File: config.mk
export PLATFORM = ihp-sg13g2
export DESIGN_NAME = ov_vid_to_axis
export DESIGN_NICKNAME = d
export VERILOG_FILES = /design/src/rtl/ov_vid_to_axis.sv
export SDC_FILE = /design/constraint.sdc
export NUM_CORES = 1
export LEC_CHECK = 0
export BUFFER_PORTS_ARGS = -buffer_cell sg13g2_buf_2
export CAP_MARGIN = 40
export CORE_UTILIZATION = 56
export DETAILED_ROUTE_END_ITERATION = 8
export GPL_TIMING_DRIVEN = 1
export PLACE_DENSITY = 0.83
export SLEW_MARGIN = 20
export SYNTH_ARGS = -nofsm -noshare
export SYNTH_HDL_FRONTEND = slang
export SYNTH_SLANG_ARGS = --single-unit
export TNS_END_PERCENT = 10
File: constraint.sdc
create_clock -name CLK_i -period 1.4 [get_ports CLK_i]
set_input_delay 0.07 -clock CLK_i [delete_from_list [all_inputs] [get_ports CLK_i]]
set_output_delay 0.07 -clock CLK_i [all_outputs]
set_load 0.03 [all_outputs]
File: src/rtl/ov_vid_to_axis.sv
// Re-times the capture wrapper's hs/vs/rgb pixel stream into an AXI4-Stream master through a FWFT FIFO.
// Optional: define OV_VID_FRAME_CNT_EN to add frame_cnt_o, a count of tuser handshakes.
module ov_vid_to_axis #(
    parameter int unsigned DATA_W     = 24,
    parameter int unsigned FIFO_DEPTH = 32,
    parameter logic        VS_POL     = 1'b1
) (
    input  logic              CLK_i,
    input  logic              rst_n_i,
    input  logic              vid_clk_ce_i,
    input  logic              hs_i,
    input  logic              vs_i,
    input  logic [DATA_W-1:0] rgb_i,
    output logic [DATA_W-1:0] m_axis_tdata,
    output logic              m_axis_tvalid,
    input  logic              m_axis_tready,
    output logic              m_axis_tuser,
    output logic              m_axis_tlast,
    output logic              overflow_o,
`ifdef OV_VID_FRAME_CNT_EN
    output logic [15:0]       frame_cnt_o,
`endif
    output logic [11:0]       line_len_o
);
    localparam int unsigned AW = $clog2(FIFO_DEPTH);
    localparam int unsigned EW = DATA_W + 2;

    typedef enum logic [1:0] {StWaitVs, StWaitEnd, StActive, StDrop} state_e;
    state_e state_q, state_d;

    logic              stage_vld_q, stage_vld_d;
    logic [DATA_W-1:0] stage_data_q, stage_data_d;
    logic              stage_user_q, stage_user_d;
    logic              sof_pend_q, sof_pend_d;
    logic [11:0]       line_cnt_q, line_cnt_d;
    logic [11:0]       line_len_q, line_len_d;
    logic              overflow_q, overflow_d;
    logic [AW:0]       wr_ptr_q, wr_ptr_d;
    logic [AW:0]       rd_ptr_q, rd_ptr_d;
    logic [EW-1:0]     mem_q [FIFO_DEPTH];

    logic          vs_act, push, push_last, push_drop, wr_en, rd_en, empty, full;
    logic [EW-1:0] rd_word;

    assign vs_act  = (vs_i == VS_POL);
    assign empty   = (wr_ptr_q == rd_ptr_q);
    assign full    = (wr_ptr_q[AW] != rd_ptr_q[AW]) && (wr_ptr_q[AW-1:0] == rd_ptr_q[AW-1:0]);
    assign rd_en   = ~empty & m_axis_tready;
    assign rd_word = mem_q[rd_ptr_q[AW-1:0]];

    always_ff @(posedge CLK_i) begin
        if (!rst_n_i) begin
            state_q <= StWaitVs;
        end else begin
            state_q <= state_d;
        end
    end

    always_comb begin
        state_d = state_q;
        if (vid_clk_ce_i) begin
            unique case (state_q)
                StWaitVs:  if (vs_act) state_d = StWaitEnd;
                StWaitEnd: if (!vs_act) state_d = StActive;
                StActive:  if (vs_act) state_d = StWaitEnd;
                StDrop:    if (vs_act) state_d = StWaitEnd;
                default:   state_d = StWaitVs;
            endcase
        end
        if (push_drop) state_d = StDrop;
    end

    // A staged pixel is only pushed once the next CE cycle tells us whether it ends the line.
    always_comb begin
        stage_vld_d  = stage_vld_q;
        stage_data_d = stage_data_q;
        stage_user_d = stage_user_q;
        sof_pend_d   = sof_pend_q;
        line_cnt_d   = line_cnt_q;
        push         = 1'b0;
        push_last    = 1'b0;
        if (vid_clk_ce_i) begin
            unique case (state_q)
                StWaitEnd: if (!vs_act) sof_pend_d = 1'b1;
                StActive: begin
                    if (vs_act || !hs_i) begin
                        push        = stage_vld_q;
                        push_last   = 1'b1;
                        stage_vld_d = 1'b0;
                    end else begin
                        push         = stage_vld_q;
                        stage_vld_d  = 1'b1;
                        stage_data_d = rgb_i;
                        stage_user_d = sof_pend_q;
                        sof_pend_d   = 1'b0;
                        if (!stage_vld_q) begin
                            line_cnt_d = 12'd1;
                        end else if (line_cnt_q != 12'hFFF) begin
                            line_cnt_d = line_cnt_q + 12'd1;
                        end
                    end
                end
                StDrop:  stage_vld_d = 1'b0;
                default: ;
            endcase
        end
        push_drop  = push & full & ~rd_en;
        wr_en      = push & ~push_drop;
        if (push_drop) stage_vld_d = 1'b0;
        overflow_d = overflow_q | push_drop;
        line_len_d = (wr_en && push_last) ? line_cnt_q : line_len_q;
        wr_ptr_d   = wr_ptr_q + (AW+1)'(wr_en);
        rd_ptr_d   = rd_ptr_q + (AW+1)'(rd_en);
    end

    always_comb begin
        m_axis_tvalid = ~empty;
        {m_axis_tuser, m_axis_tlast, m_axis_tdata} = empty ? '0 : rd_word;
        overflow_o    = overflow_q;
        line_len_o    = line_len_q;
    end

    always_ff @(posedge CLK_i) begin
        if (!rst_n_i) begin
            stage_vld_q  <= 1'b0;
            stage_data_q <= '0;
            stage_user_q <= 1'b0;
            sof_pend_q   <= 1'b0;
            line_cnt_q   <= '0;
            line_len_q   <= '0;
            overflow_q   <= 1'b0;
            wr_ptr_q     <= '0;
            rd_ptr_q     <= '0;
        end else begin
            stage_vld_q  <= stage_vld_d;
            stage_data_q <= stage_data_d;
            stage_user_q <= stage_user_d;
            sof_pend_q   <= sof_pend_d;
            line_cnt_q   <= line_cnt_d;
            line_len_q   <= line_len_d;
            overflow_q   <= overflow_d;
            wr_ptr_q     <= wr_ptr_d;
            rd_ptr_q     <= rd_ptr_d;
        end
    end

    always_ff @(posedge CLK_i) begin
        if (rst_n_i && wr_en) begin
            mem_q[wr_ptr_q[AW-1:0]] <= {stage_user_q, push_last, stage_data_q};
        end
    end

`ifdef OV_VID_FRAME_CNT_EN
    logic [15:0] frame_cnt_q, frame_cnt_d;

    assign frame_cnt_d = frame_cnt_q + 16'(rd_en & m_axis_tuser);
    assign frame_cnt_o = frame_cnt_q;

    always_ff @(posedge CLK_i) begin
        if (!rst_n_i) begin
            frame_cnt_q <= '0;
        end else begin
            frame_cnt_q <= frame_cnt_d;
        end
    end
`endif

endmodule

### Yosys cells after proc, flatten, opt, wreduce, memory -nomap -nowiden

Memory sizes are Yosys's and may differ from the RTL's. A register that Yosys moved wholly into a read port is not among the register bits.
Cells that the tools add are included.

| word-level totals | value |
|---|---|
| register bits after elaboration | 66 |
| bits in writable memories | 832 |
| bits of input ports | 30 |
| output and inout port bits | 40 |
| logic and storage cells | 73 |
| memories kept | 1 |

| cells by class | value |
|---|---|
| add/subtract/negate cells | 3 |
| equality and inequality tests | 12 |
| muxes and demuxes | 21 |
| bitwise gates (word level) | 10 |
| reductions and logical operators | 16 |

Memory list:

| name | words | bits a word | read ports | clocked after memory_dff | wr ports | line | source |
|---|---|---|---|---|---|---|---|
| mem_q | 32 | 26 | 1 | 1 | 1 | 40 | `logic [EW-1:0] mem_q [FIFO_DEPTH];` |

Operators with widths:

| operator | count |
|---|---|
| $mux 26 | 1 |
| $mux 12 | 2 |
| $add 12x1->12 const B | 1 |
| $add 6x1->6 | 2 |
| $ne 12x12->1 const B | 1 |
| $mux 1 | 10 |
| $mux 2 | 4 |
| $reduce_and 4->1 | 2 |
| $eq 6x6->1 | 1 |
| $reduce_and 3->1 | 2 |
| $reduce_bool 2->1 | 3 |
| $eq 5x5->1 | 1 |
| $mux 5 | 1 |
| $not 1->1 | 5 |
| $and 1x1->1 | 4 |
| $eq 2x2->1 const B | 2 |
| $ne 2x2->1 const B | 2 |
| $pmux 1 s2 | 2 |
| $pmux 2 s2 | 1 |
| $logic_and 1x1->1 | 3 |
| $ne 3x1->1 const B | 1 |
| $ne 3x3->1 const B | 1 |
| $reduce_or 3->1 | 1 |
| $eq 2x1->1 const B | 1 |
| other kinds (8) | 8 |

### Depth between registers and ports, before layout

Gate-level depths: netlist of run 1.

| logic depth | value |
|---|---|
| depth after elaboration | 10 |
| depth in mapped cells | 11 |
| mapped depth without buffers | 6 |

### Worst setup path before layout of run 1

Ideal clock, no wire load.

| path | value |
|---|---|
| path kind | reg2reg |
| start | register wr_ptr_q[2] |
| end | memory mem_q[10][10] (netlist bit) |
| arrival | 1.380 ns |
| data required time | 1.278 ns |
| slack | -0.103 ns |
| stages on the path, launching flop included | 11 |
| path buffers | 5 |
| cells stage by stage | dfrbpq_1 buf_16 xnor2_1 nand3_1 buf_4 nor4_2 buf_8 or4_2 buf_16 buf_16 mux2_1 |

| between the ends | value |
|---|---|
| word-level cells in the longest chain between the ends | 10 |
| elaborated cells on any way between the ends | 13 |

RTL lines:

| item | line | source |
|---|---|---|
| start: declaration | 38 | `logic [AW:0] wr_ptr_q, wr_ptr_d;` |
| start signal: assignment | 142 | `wr_ptr_q <= wr_ptr_d;` |
| $eq 6x6->1 | 46 | `assign empty = (wr_ptr_q == rd_ptr_q);` |
| $not 1->1 | 48 | `assign rd_en = ~empty & m_axis_tready;` |
| $and 1x1->1 | 48 |  |
| $not 1->1 | 107 | `push_drop = push & full & ~rd_en;` |
| $and 1x1->1 | 107 |  |
| $not 1->1 | 108 | `wr_en = push & ~push_drop;` |
| $and 1x1->1 | 108 |  |
| $logic_and 1x1->1 | 148 | `if (rst_n_i && wr_en) begin` |
| $mux 1 | 148 |  |
| $mux 1 (implied by the code) | 149 | `mem_q[wr_ptr_q[AW-1:0]] <= {stage_user_q, push_last, stage_data_q};` |
| end: declaration | 40 |  |

Parallel ways exist; a longest one is shown, timed or not.

### Worst setup path after layout of run 1

| path | value |
|---|---|
| start | register rd_ptr_q[2] |
| end | output port m_axis_tdata[4] |

| between the ends | value |
|---|---|
| word-level cells in the longest chain between the ends | 2 |

RTL lines:

| item | line | source |
|---|---|---|
| start: declaration | 39 | `logic [AW:0] rd_ptr_q, rd_ptr_d;` |
| start signal: assignment | 143 | `rd_ptr_q <= rd_ptr_d;` |
| $eq 6x6->1 | 46 |  |
| $mux 26 | 118 | `{m_axis_tuser, m_axis_tlast, m_axis_tdata} = empty ? '0 : rd_word;` |
| end: declaration | 14 | `output logic [DATA_W-1:0] m_axis_tdata,` |

Every way passes these cells.

==> results.txt, run 1 <==
Syn_area_per_cell - 26.5 um^2
Vias per inst - 6.45
Pins Over Slew Limit - 0
Final nets - 4536
Grt Metal3 use - 0.188
Crit path launch type - flip-flop
Min Tclk post-route - 2.12 ns
Share of cells above drive strength 1 - 0.154
Final Setup Violations - 877
Critical path endpoint category - output port
Metal4 usage - 0.00963
Period utilization - 1.52
Yosys top cell area share - 0.556
CTS tree - built
CTS Buf Count - 162
Clock Latency Late Sink - 0.41 ns
Worst path slowest cell - a221oi_1
Largest area contributor in the netlist - dfrbpq_1
First drt pass iteration count - 5
Cell area after synthesis - 0.0791 mm^2
ANT nets after route - 0
Clock transition at path regs - 0.03 ns
P_leak - 3450 nW
CP max stage delay - 0.41 ns
Final hold violations - 0
Max FO, Critical Path - 7
Crit path DAT - 2.05 ns
Initial DRC Count - 1928
Failing checks - fanout limit, setup timing
Yosys cell types - 32
Vias in the first global route - 29969
Clk_skew - 0.0131 ns
Area contributors post-synth - dfrbpq_1, mux2_1, mux4_1
Largest net degree at the start of global routing - 17
Setup ws final - -0.723 ns
Row count - 99
CP Class - flip-flop to output port
Crit path cell chain - buf_8 -> buf_16 -> buf_16 -> buf_8 -> mux4_1 -> mux2_1 -> o21ai_1 -> a221oi_1 -> buf_2
RSZ-0062 raised after global routing - true
Root Driver - buf_16
Slew headroom - 0.766
Vias - 29157
GRT Max-Usage Layer - Metal2
Max_cap viols - 0
Register area share after synthesis - 0.556
Initial Utilization - 0.563
Hold Path Class - input port to flip-flop
Fmax - 0.471 GHz
Die Wd - 411 um
Worst endpoint required time - 1.33 ns
Initial antenna violation count - 0
Final Power - 62.3 mW
# DRC - 0
Post-synthesis xor/xnor area fraction - 0.00110
Fillers - 4931
Primary FF master, synth - dfrbpq_1
Tap Count - 0
Complex-gate fraction of the synthesized area - 0.0227
Synthesis-to-finish area growth - 28.8%
Synth warn - 1
Flop2flop setup slack - -0.30 ns
H-tree Lvls - 5
Post-synthesis mux area share - 0.309
Port Buffers - 69
Largest family of logic cells by synthesized area - multiplexers
Placer Congestion - 0.490
Drt wl/cell - 38.5 um
Die Area - 0.169 mm^2
Share of synthesized cell area in and, or, nand and nor gates - 0.0437
Worst Tran Pin Value - 0.585 ns
Core area - 0.140 mm^2
Post-Syn Instances - 2988
First-pass GRT wire length - 252000 um
Final wirelength - 174000 um
PwrDens - 611 mW/mm^2
Worst vdd ir - 0.0138 V
CTS Buffer Depth - 4
Gr usage total - 0.130
Post-DP HPWL - 118000 um
CTS Sinks - 898
Synth Register Bits - 898
Setup TNS - -181.22 ns
Max-fanout violation count - 1
Metal2 usage - 0.338
GR Overflow Total - 0
I/O pin total - 70
Status - finished with violations
Die height - 411 um
Antenna cells - 0
Yosys cell counts (4+ instances only):
| cell type | n |
|---|---|
| buf_2 | 57 |
| xnor2_1 | 5 |
| nor2_1 | 59 |
| or4_1 | 5 |
| nor4_1 | 9 |
| o21ai_1 | 104 |
| mux2_1 | 976 |
| inv_1 | 15 |
| nor2b_1 | 31 |
| or2_1 | 15 |
| nand2b_1 | 50 |
| buf_8 | 15 |
| buf_4 | 37 |
| mux4_1 | 176 |
| nand3b_1 | 4 |
| buf_16 | 55 |
| or4_2 | 18 |
| and2_1 | 33 |
| dfrbpq_1 | 898 |
| a21oi_1 | 49 |
| nand3_1 | 17 |
| nand4_1 | 12 |
| nor3_1 | 34 |
| nand2_1 | 89 |
| a221oi_1 | 28 |
| buf_1 | 188 |
per-layer routing:
| layer | wire length, um | up-vias |
|---|---|---|
| Metal5 | 89 | - |
| Metal4 | 10300 | 8 |
| Metal3 | 69600 | 1148 |
| Metal2 | 94100 | 14109 |
| Metal1 | - | 13892 |
critical path: cells and delay by family, from the launching register on:
family	cells	cell delay, ns
compound gates	2	0.54
buf+inv	5	0.59
flops	1	0.19
mux	2	0.34
placed cells by master, fill, tap and decap left out, types with 4 or more instances in the layout:
master / n
mux2_1: 974
tiehi: 898
dfrbpq_1: 894
buf_1: 309
buf_16: 282
mux4_1: 176
buf_8: 159
buf_2: 150
o21ai_1: 104
nand2_1: 84
nor2_1: 58
buf_4: 58
nand2b_1: 49
a21oi_1: 47
and2_1: 32
nor2b_1: 30
dlygate4sd3_1: 29
a221oi_1: 28
nor3_1: 27
or4_2: 18
nand3_1: 17
inv_1: 13
or2_1: 13
nand4_1: 12
nor4_1: 9
nor3_2: 7
xnor2_1: 5
nand2_2: 5
or4_1: 5
nand3b_1: 4
dfrbpq_2: 4
final cells by class:
class                   instances  area (um^2)  area share
flip-flops and latches        898        44000       0.432
repair buffers                809        13400       0.131
multi-input cells            1722        29900       0.293
tie cells                     898         6520      0.0639
clock buffers                 178         8070      0.0792
inverters                      15         88.9    0.000872
path summary, 6_finish.rpt:
check | startpoint | cells past startpoint | endpoint
worst min register to register | overflow_o | 2 | overflow_o
worst max-delay path | rd_ptr_q[2] | 9 | m_axis_tdata[4]
worst max register to register | rd_ptr_q[0] | 12 | mem_q[5][25]
worst min-delay path | rgb_i[10] | 4 | stage_data_q[10]
per-stage QoR:
step	area, um^2	instances	utilization	hold slack (ns)	worst slack, ns
after global routing	102000	4520	0.726	0.132	-0.874
after floorplan	85600	3885	-	0.176	-0.0524
final	102000	4520	0.726	0.216	-0.723
after global placement	90600	4243	0.645	0.242	-0.503
after CTS	102000	4504	0.723	0.124	-0.784
after detailed placement	90600	4244	0.645	0.245	-0.485
sequential cells by signal (all words and copies together) (netlist names), 2 cells and up:
register	cells
line_len_o	12
stage_data_q	24
rd_ptr_q	6
state_q	2
line_cnt_q	12
wr_ptr_q	6
mem_q	832
power breakdown:
group	internal (mW)	switching, mW
combinational	0.0866	0.408
clock	18.5	8.55
sequential	34.8	0.00392
total	53.3	8.96
cells by family (layout without fill, tap and decap cells):
kind of cell | count (synthesis) | after routing
other cells | 1 | 898
flops | 898 | 898
xor+xnor | 6 | 6
compound gates | 181 | 181
mux | 1152 | 1152
simple gates | 383 | 383
buf+inv | 367 | 1002
what timing repair did:
item | CTS | global route
pin swaps | 51 | 26
endpoints found under the hold margin | 29 | 0
setup buffers | 55 | 17
gates resized for setup | 193 | 43
setup endpoints to repair | 823 | 896
hold buffers | 29 | 0
No activity file was read; power rests on OpenSTA's default activity.
==> run 2: changes to the inputs <==
CORE_ASPECT_RATIO = 0.6   (was default)
==> run 2 against run 1 <==
Net effect:
- worst hold slack about the same
- largest cell class unchanged
- die area grew 0.51%
- count of clock-buffer cells in the layout stayed put
- non-clock buffer count rose by 47
- cell count rose by 1.0%
- sequential share of layout area shrank 0.73 points
- via count increased by 0.39%
- clock power barely moved
- critical path depth grew 3
- the flow still finishes with violations (fanout limit, setup timing)
==> results.txt, run 2 (synthesis gave the netlist of run 1 again) <==
Status - finished with violations
Failing checks - fanout limit, setup timing
CTS Buf Count - 162
Final hold violations - 0
Fin area - 0.104 mm^2
Final nets - 4583
Wl on Metal2 - 90700 um
Clk_skew - 0.0100 ns
Worst vdd ir - 0.0146 V
Vias - 29270
PwrDens - 603 mW/mm^2
Worst R2R Path Depth - 10
P_leak - 3330 nW
Crit path DAT - 2.03 ns
Setup ws final - -0.704 ns
Fmax - 0.475 GHz
Worst reg2reg startpoint - rd_ptr_q[0]
First-pass GRT wire length - 259000 um
Flop2flop setup slack - -0.33 ns
Share of cells above drive strength 1 - 0.178
Root Driver - buf_16
Max-fanout violation count - 1
GR Overflow Total - 0
Initial DRC Count - 1898
Worst path slowest cell - a221oi_1
Vias in the first global route - 30197
H-tree Lvls - 5
CTS Buffer Depth - 4
CP max stage delay - 0.27 ns
ANT nets after route - 0
Hold Path Class - input port to flip-flop
CTS Sinks - 898
Most frequent cells in the layout - mux2_1, tiehi, dfrbpq_1
Worst setup path startpoint - rd_ptr_q[1]
I/O pin total - 70
Worst path most repeated cell - buf_8
Slew headroom - 0.806
Max_cap viols - 0
Clock Latency Late Sink - 0.40 ns
Initial Utilization - 0.568
Area post-placement - 0.0909 mm^2
Initial antenna violation count - 0
# DRC - 0
Worst Tran Pin Value - 0.486 ns
Pins Over Slew Limit - 0
First drt pass iteration count - 5
Metal4 wire len - 7590 um
Largest net degree at the start of global routing - 17
Final Setup Violations - 882
Top routing layer in use - Metal5
Max FO, Critical Path - 7
Most common cell after layout, fill and taps aside - mux2_1
Crit path cell chain - buf_8 -> nand2b_1 -> nand4_1 -> buf_2 -> nor2_2 -> inv_2 -> buf_8 -> buf_1 -> o21ai_1 -> a221oi_1 -> buf_2 -> buf_8
Fillers - 4643
Hold WS - 0.216 ns
Vias per inst - 6.41
CTS tree - built
Crit path launch type - flip-flop
Drt wl/cell - 41.5 um
Die Area - 0.170 mm^2
Final wirelength - 189000 um
Gr usage total - 0.135
Core area - 0.139 mm^2
Placer Congestion - 0.496
Period utilization - 1.50
Antenna cells - 0
Max reg flops - 832
Port Buffers - 69
Die Wd - 520 um
Critical path endpoint category - output port
Die height - 326 um
RSZ-0062 raised after global routing - true
Metal3 Wirelength - 90800 um
Tap Count - 0
Post-DP HPWL - 126000 um
Capturing point of the worst reg2reg path - mem_q[30][3]
CP Class - flip-flop to output port
Clock transition at path regs - 0.02 ns
Min Tclk post-route - 2.10 ns
Synthesis-to-finish area growth - 31.1%
Worst endpoint required time - 1.33 ns
Row count - 76
Crit path to - m_axis_tdata[20]
## run 2: cell types whose count changed in the layout (fill, tap and decap cells not counted), sizes merged
cell	previous run	this run
buf	958	1005
## run 2: worst min-delay path by stage
stage | cells after the start | end | slack [ns] | startpoint
global route | 4 | stage_data_q[0] | 0.15 | rgb_i[0]
finish | 4 | stage_data_q[0] | 0.22 | rgb_i[0]
CTS | 4 | stage_data_q[0] | 0.14 | rgb_i[0]
floorplan | 2 | stage_data_q[0] | 0.18 | rgb_i[0]
global placement | 3 | stage_data_q[0] | 0.24 | rgb_i[0]
detailed placement | 3 | stage_data_q[0] | 0.24 | rgb_i[0]
## run 2: critical path: cells and delay by family (launching register included)
kind	cells	cell delay, ns
flops	1	0.24
simple gates	3	0.22
buf+inv	7	0.78
compound gates	2	0.38
## run 2: metal layers
layer   up-vias  global-route usage
Metal5        -                   0
Metal2    14164               0.294
Metal3     1094               0.245
Metal1    13976                   -
Metal4       36             0.00242
## run 2: what timing repair did
action / CTS / global route
setup endpoints to repair: 879 / 911
hold buffers: 29 / 0
setup buffers: 38 / 54
gates resized for setup: 232 / 158
pin swaps: 54 / 61
hold endpoints to repair: 32 / 0
## run 2: metrics by stage
step | setup WS, ns | std cells | TNS, ns | util | total power [mW]
3_3_place_gp | -0.535 | 4274 | -146.50 | 0.653 | 35.4
4_1_cts | -0.669 | 4517 | -225.39 | 0.731 | 62.1
3_5_place_dp | -0.608 | 4275 | -162.87 | 0.653 | 35.4
6_report | -0.704 | 4567 | -195.44 | 0.744 | 62.5
5_1_grt | -0.819 | 4567 | -272.60 | 0.744 | 63.3
2_1_floorplan | -0.0524 | 3885 | -19.84 | - | 35.3
## run 2: cell type report
class / instances / area [um^2] / area share
Clock buffer: 178 / 8070 / 0.0779
Inverter: 15 / 88.9 / 0.000858
Multi-Input combinational cell: 1722 / 30000 / 0.290
Sequential cell: 898 / 44000 / 0.424
Tie cell: 898 / 6520 / 0.0629
Timing Repair Buffer: 856 / 15000 / 0.144
## run 2: power by group
| group | internal, mW | switching (mW) |
|---|---|---|
| clock | 18.5 | 8.73 |
| combinational | 0.0859 | 0.410 |
| sequential | 34.8 | 0.00569 |
| total | 53.3 | 9.15 |
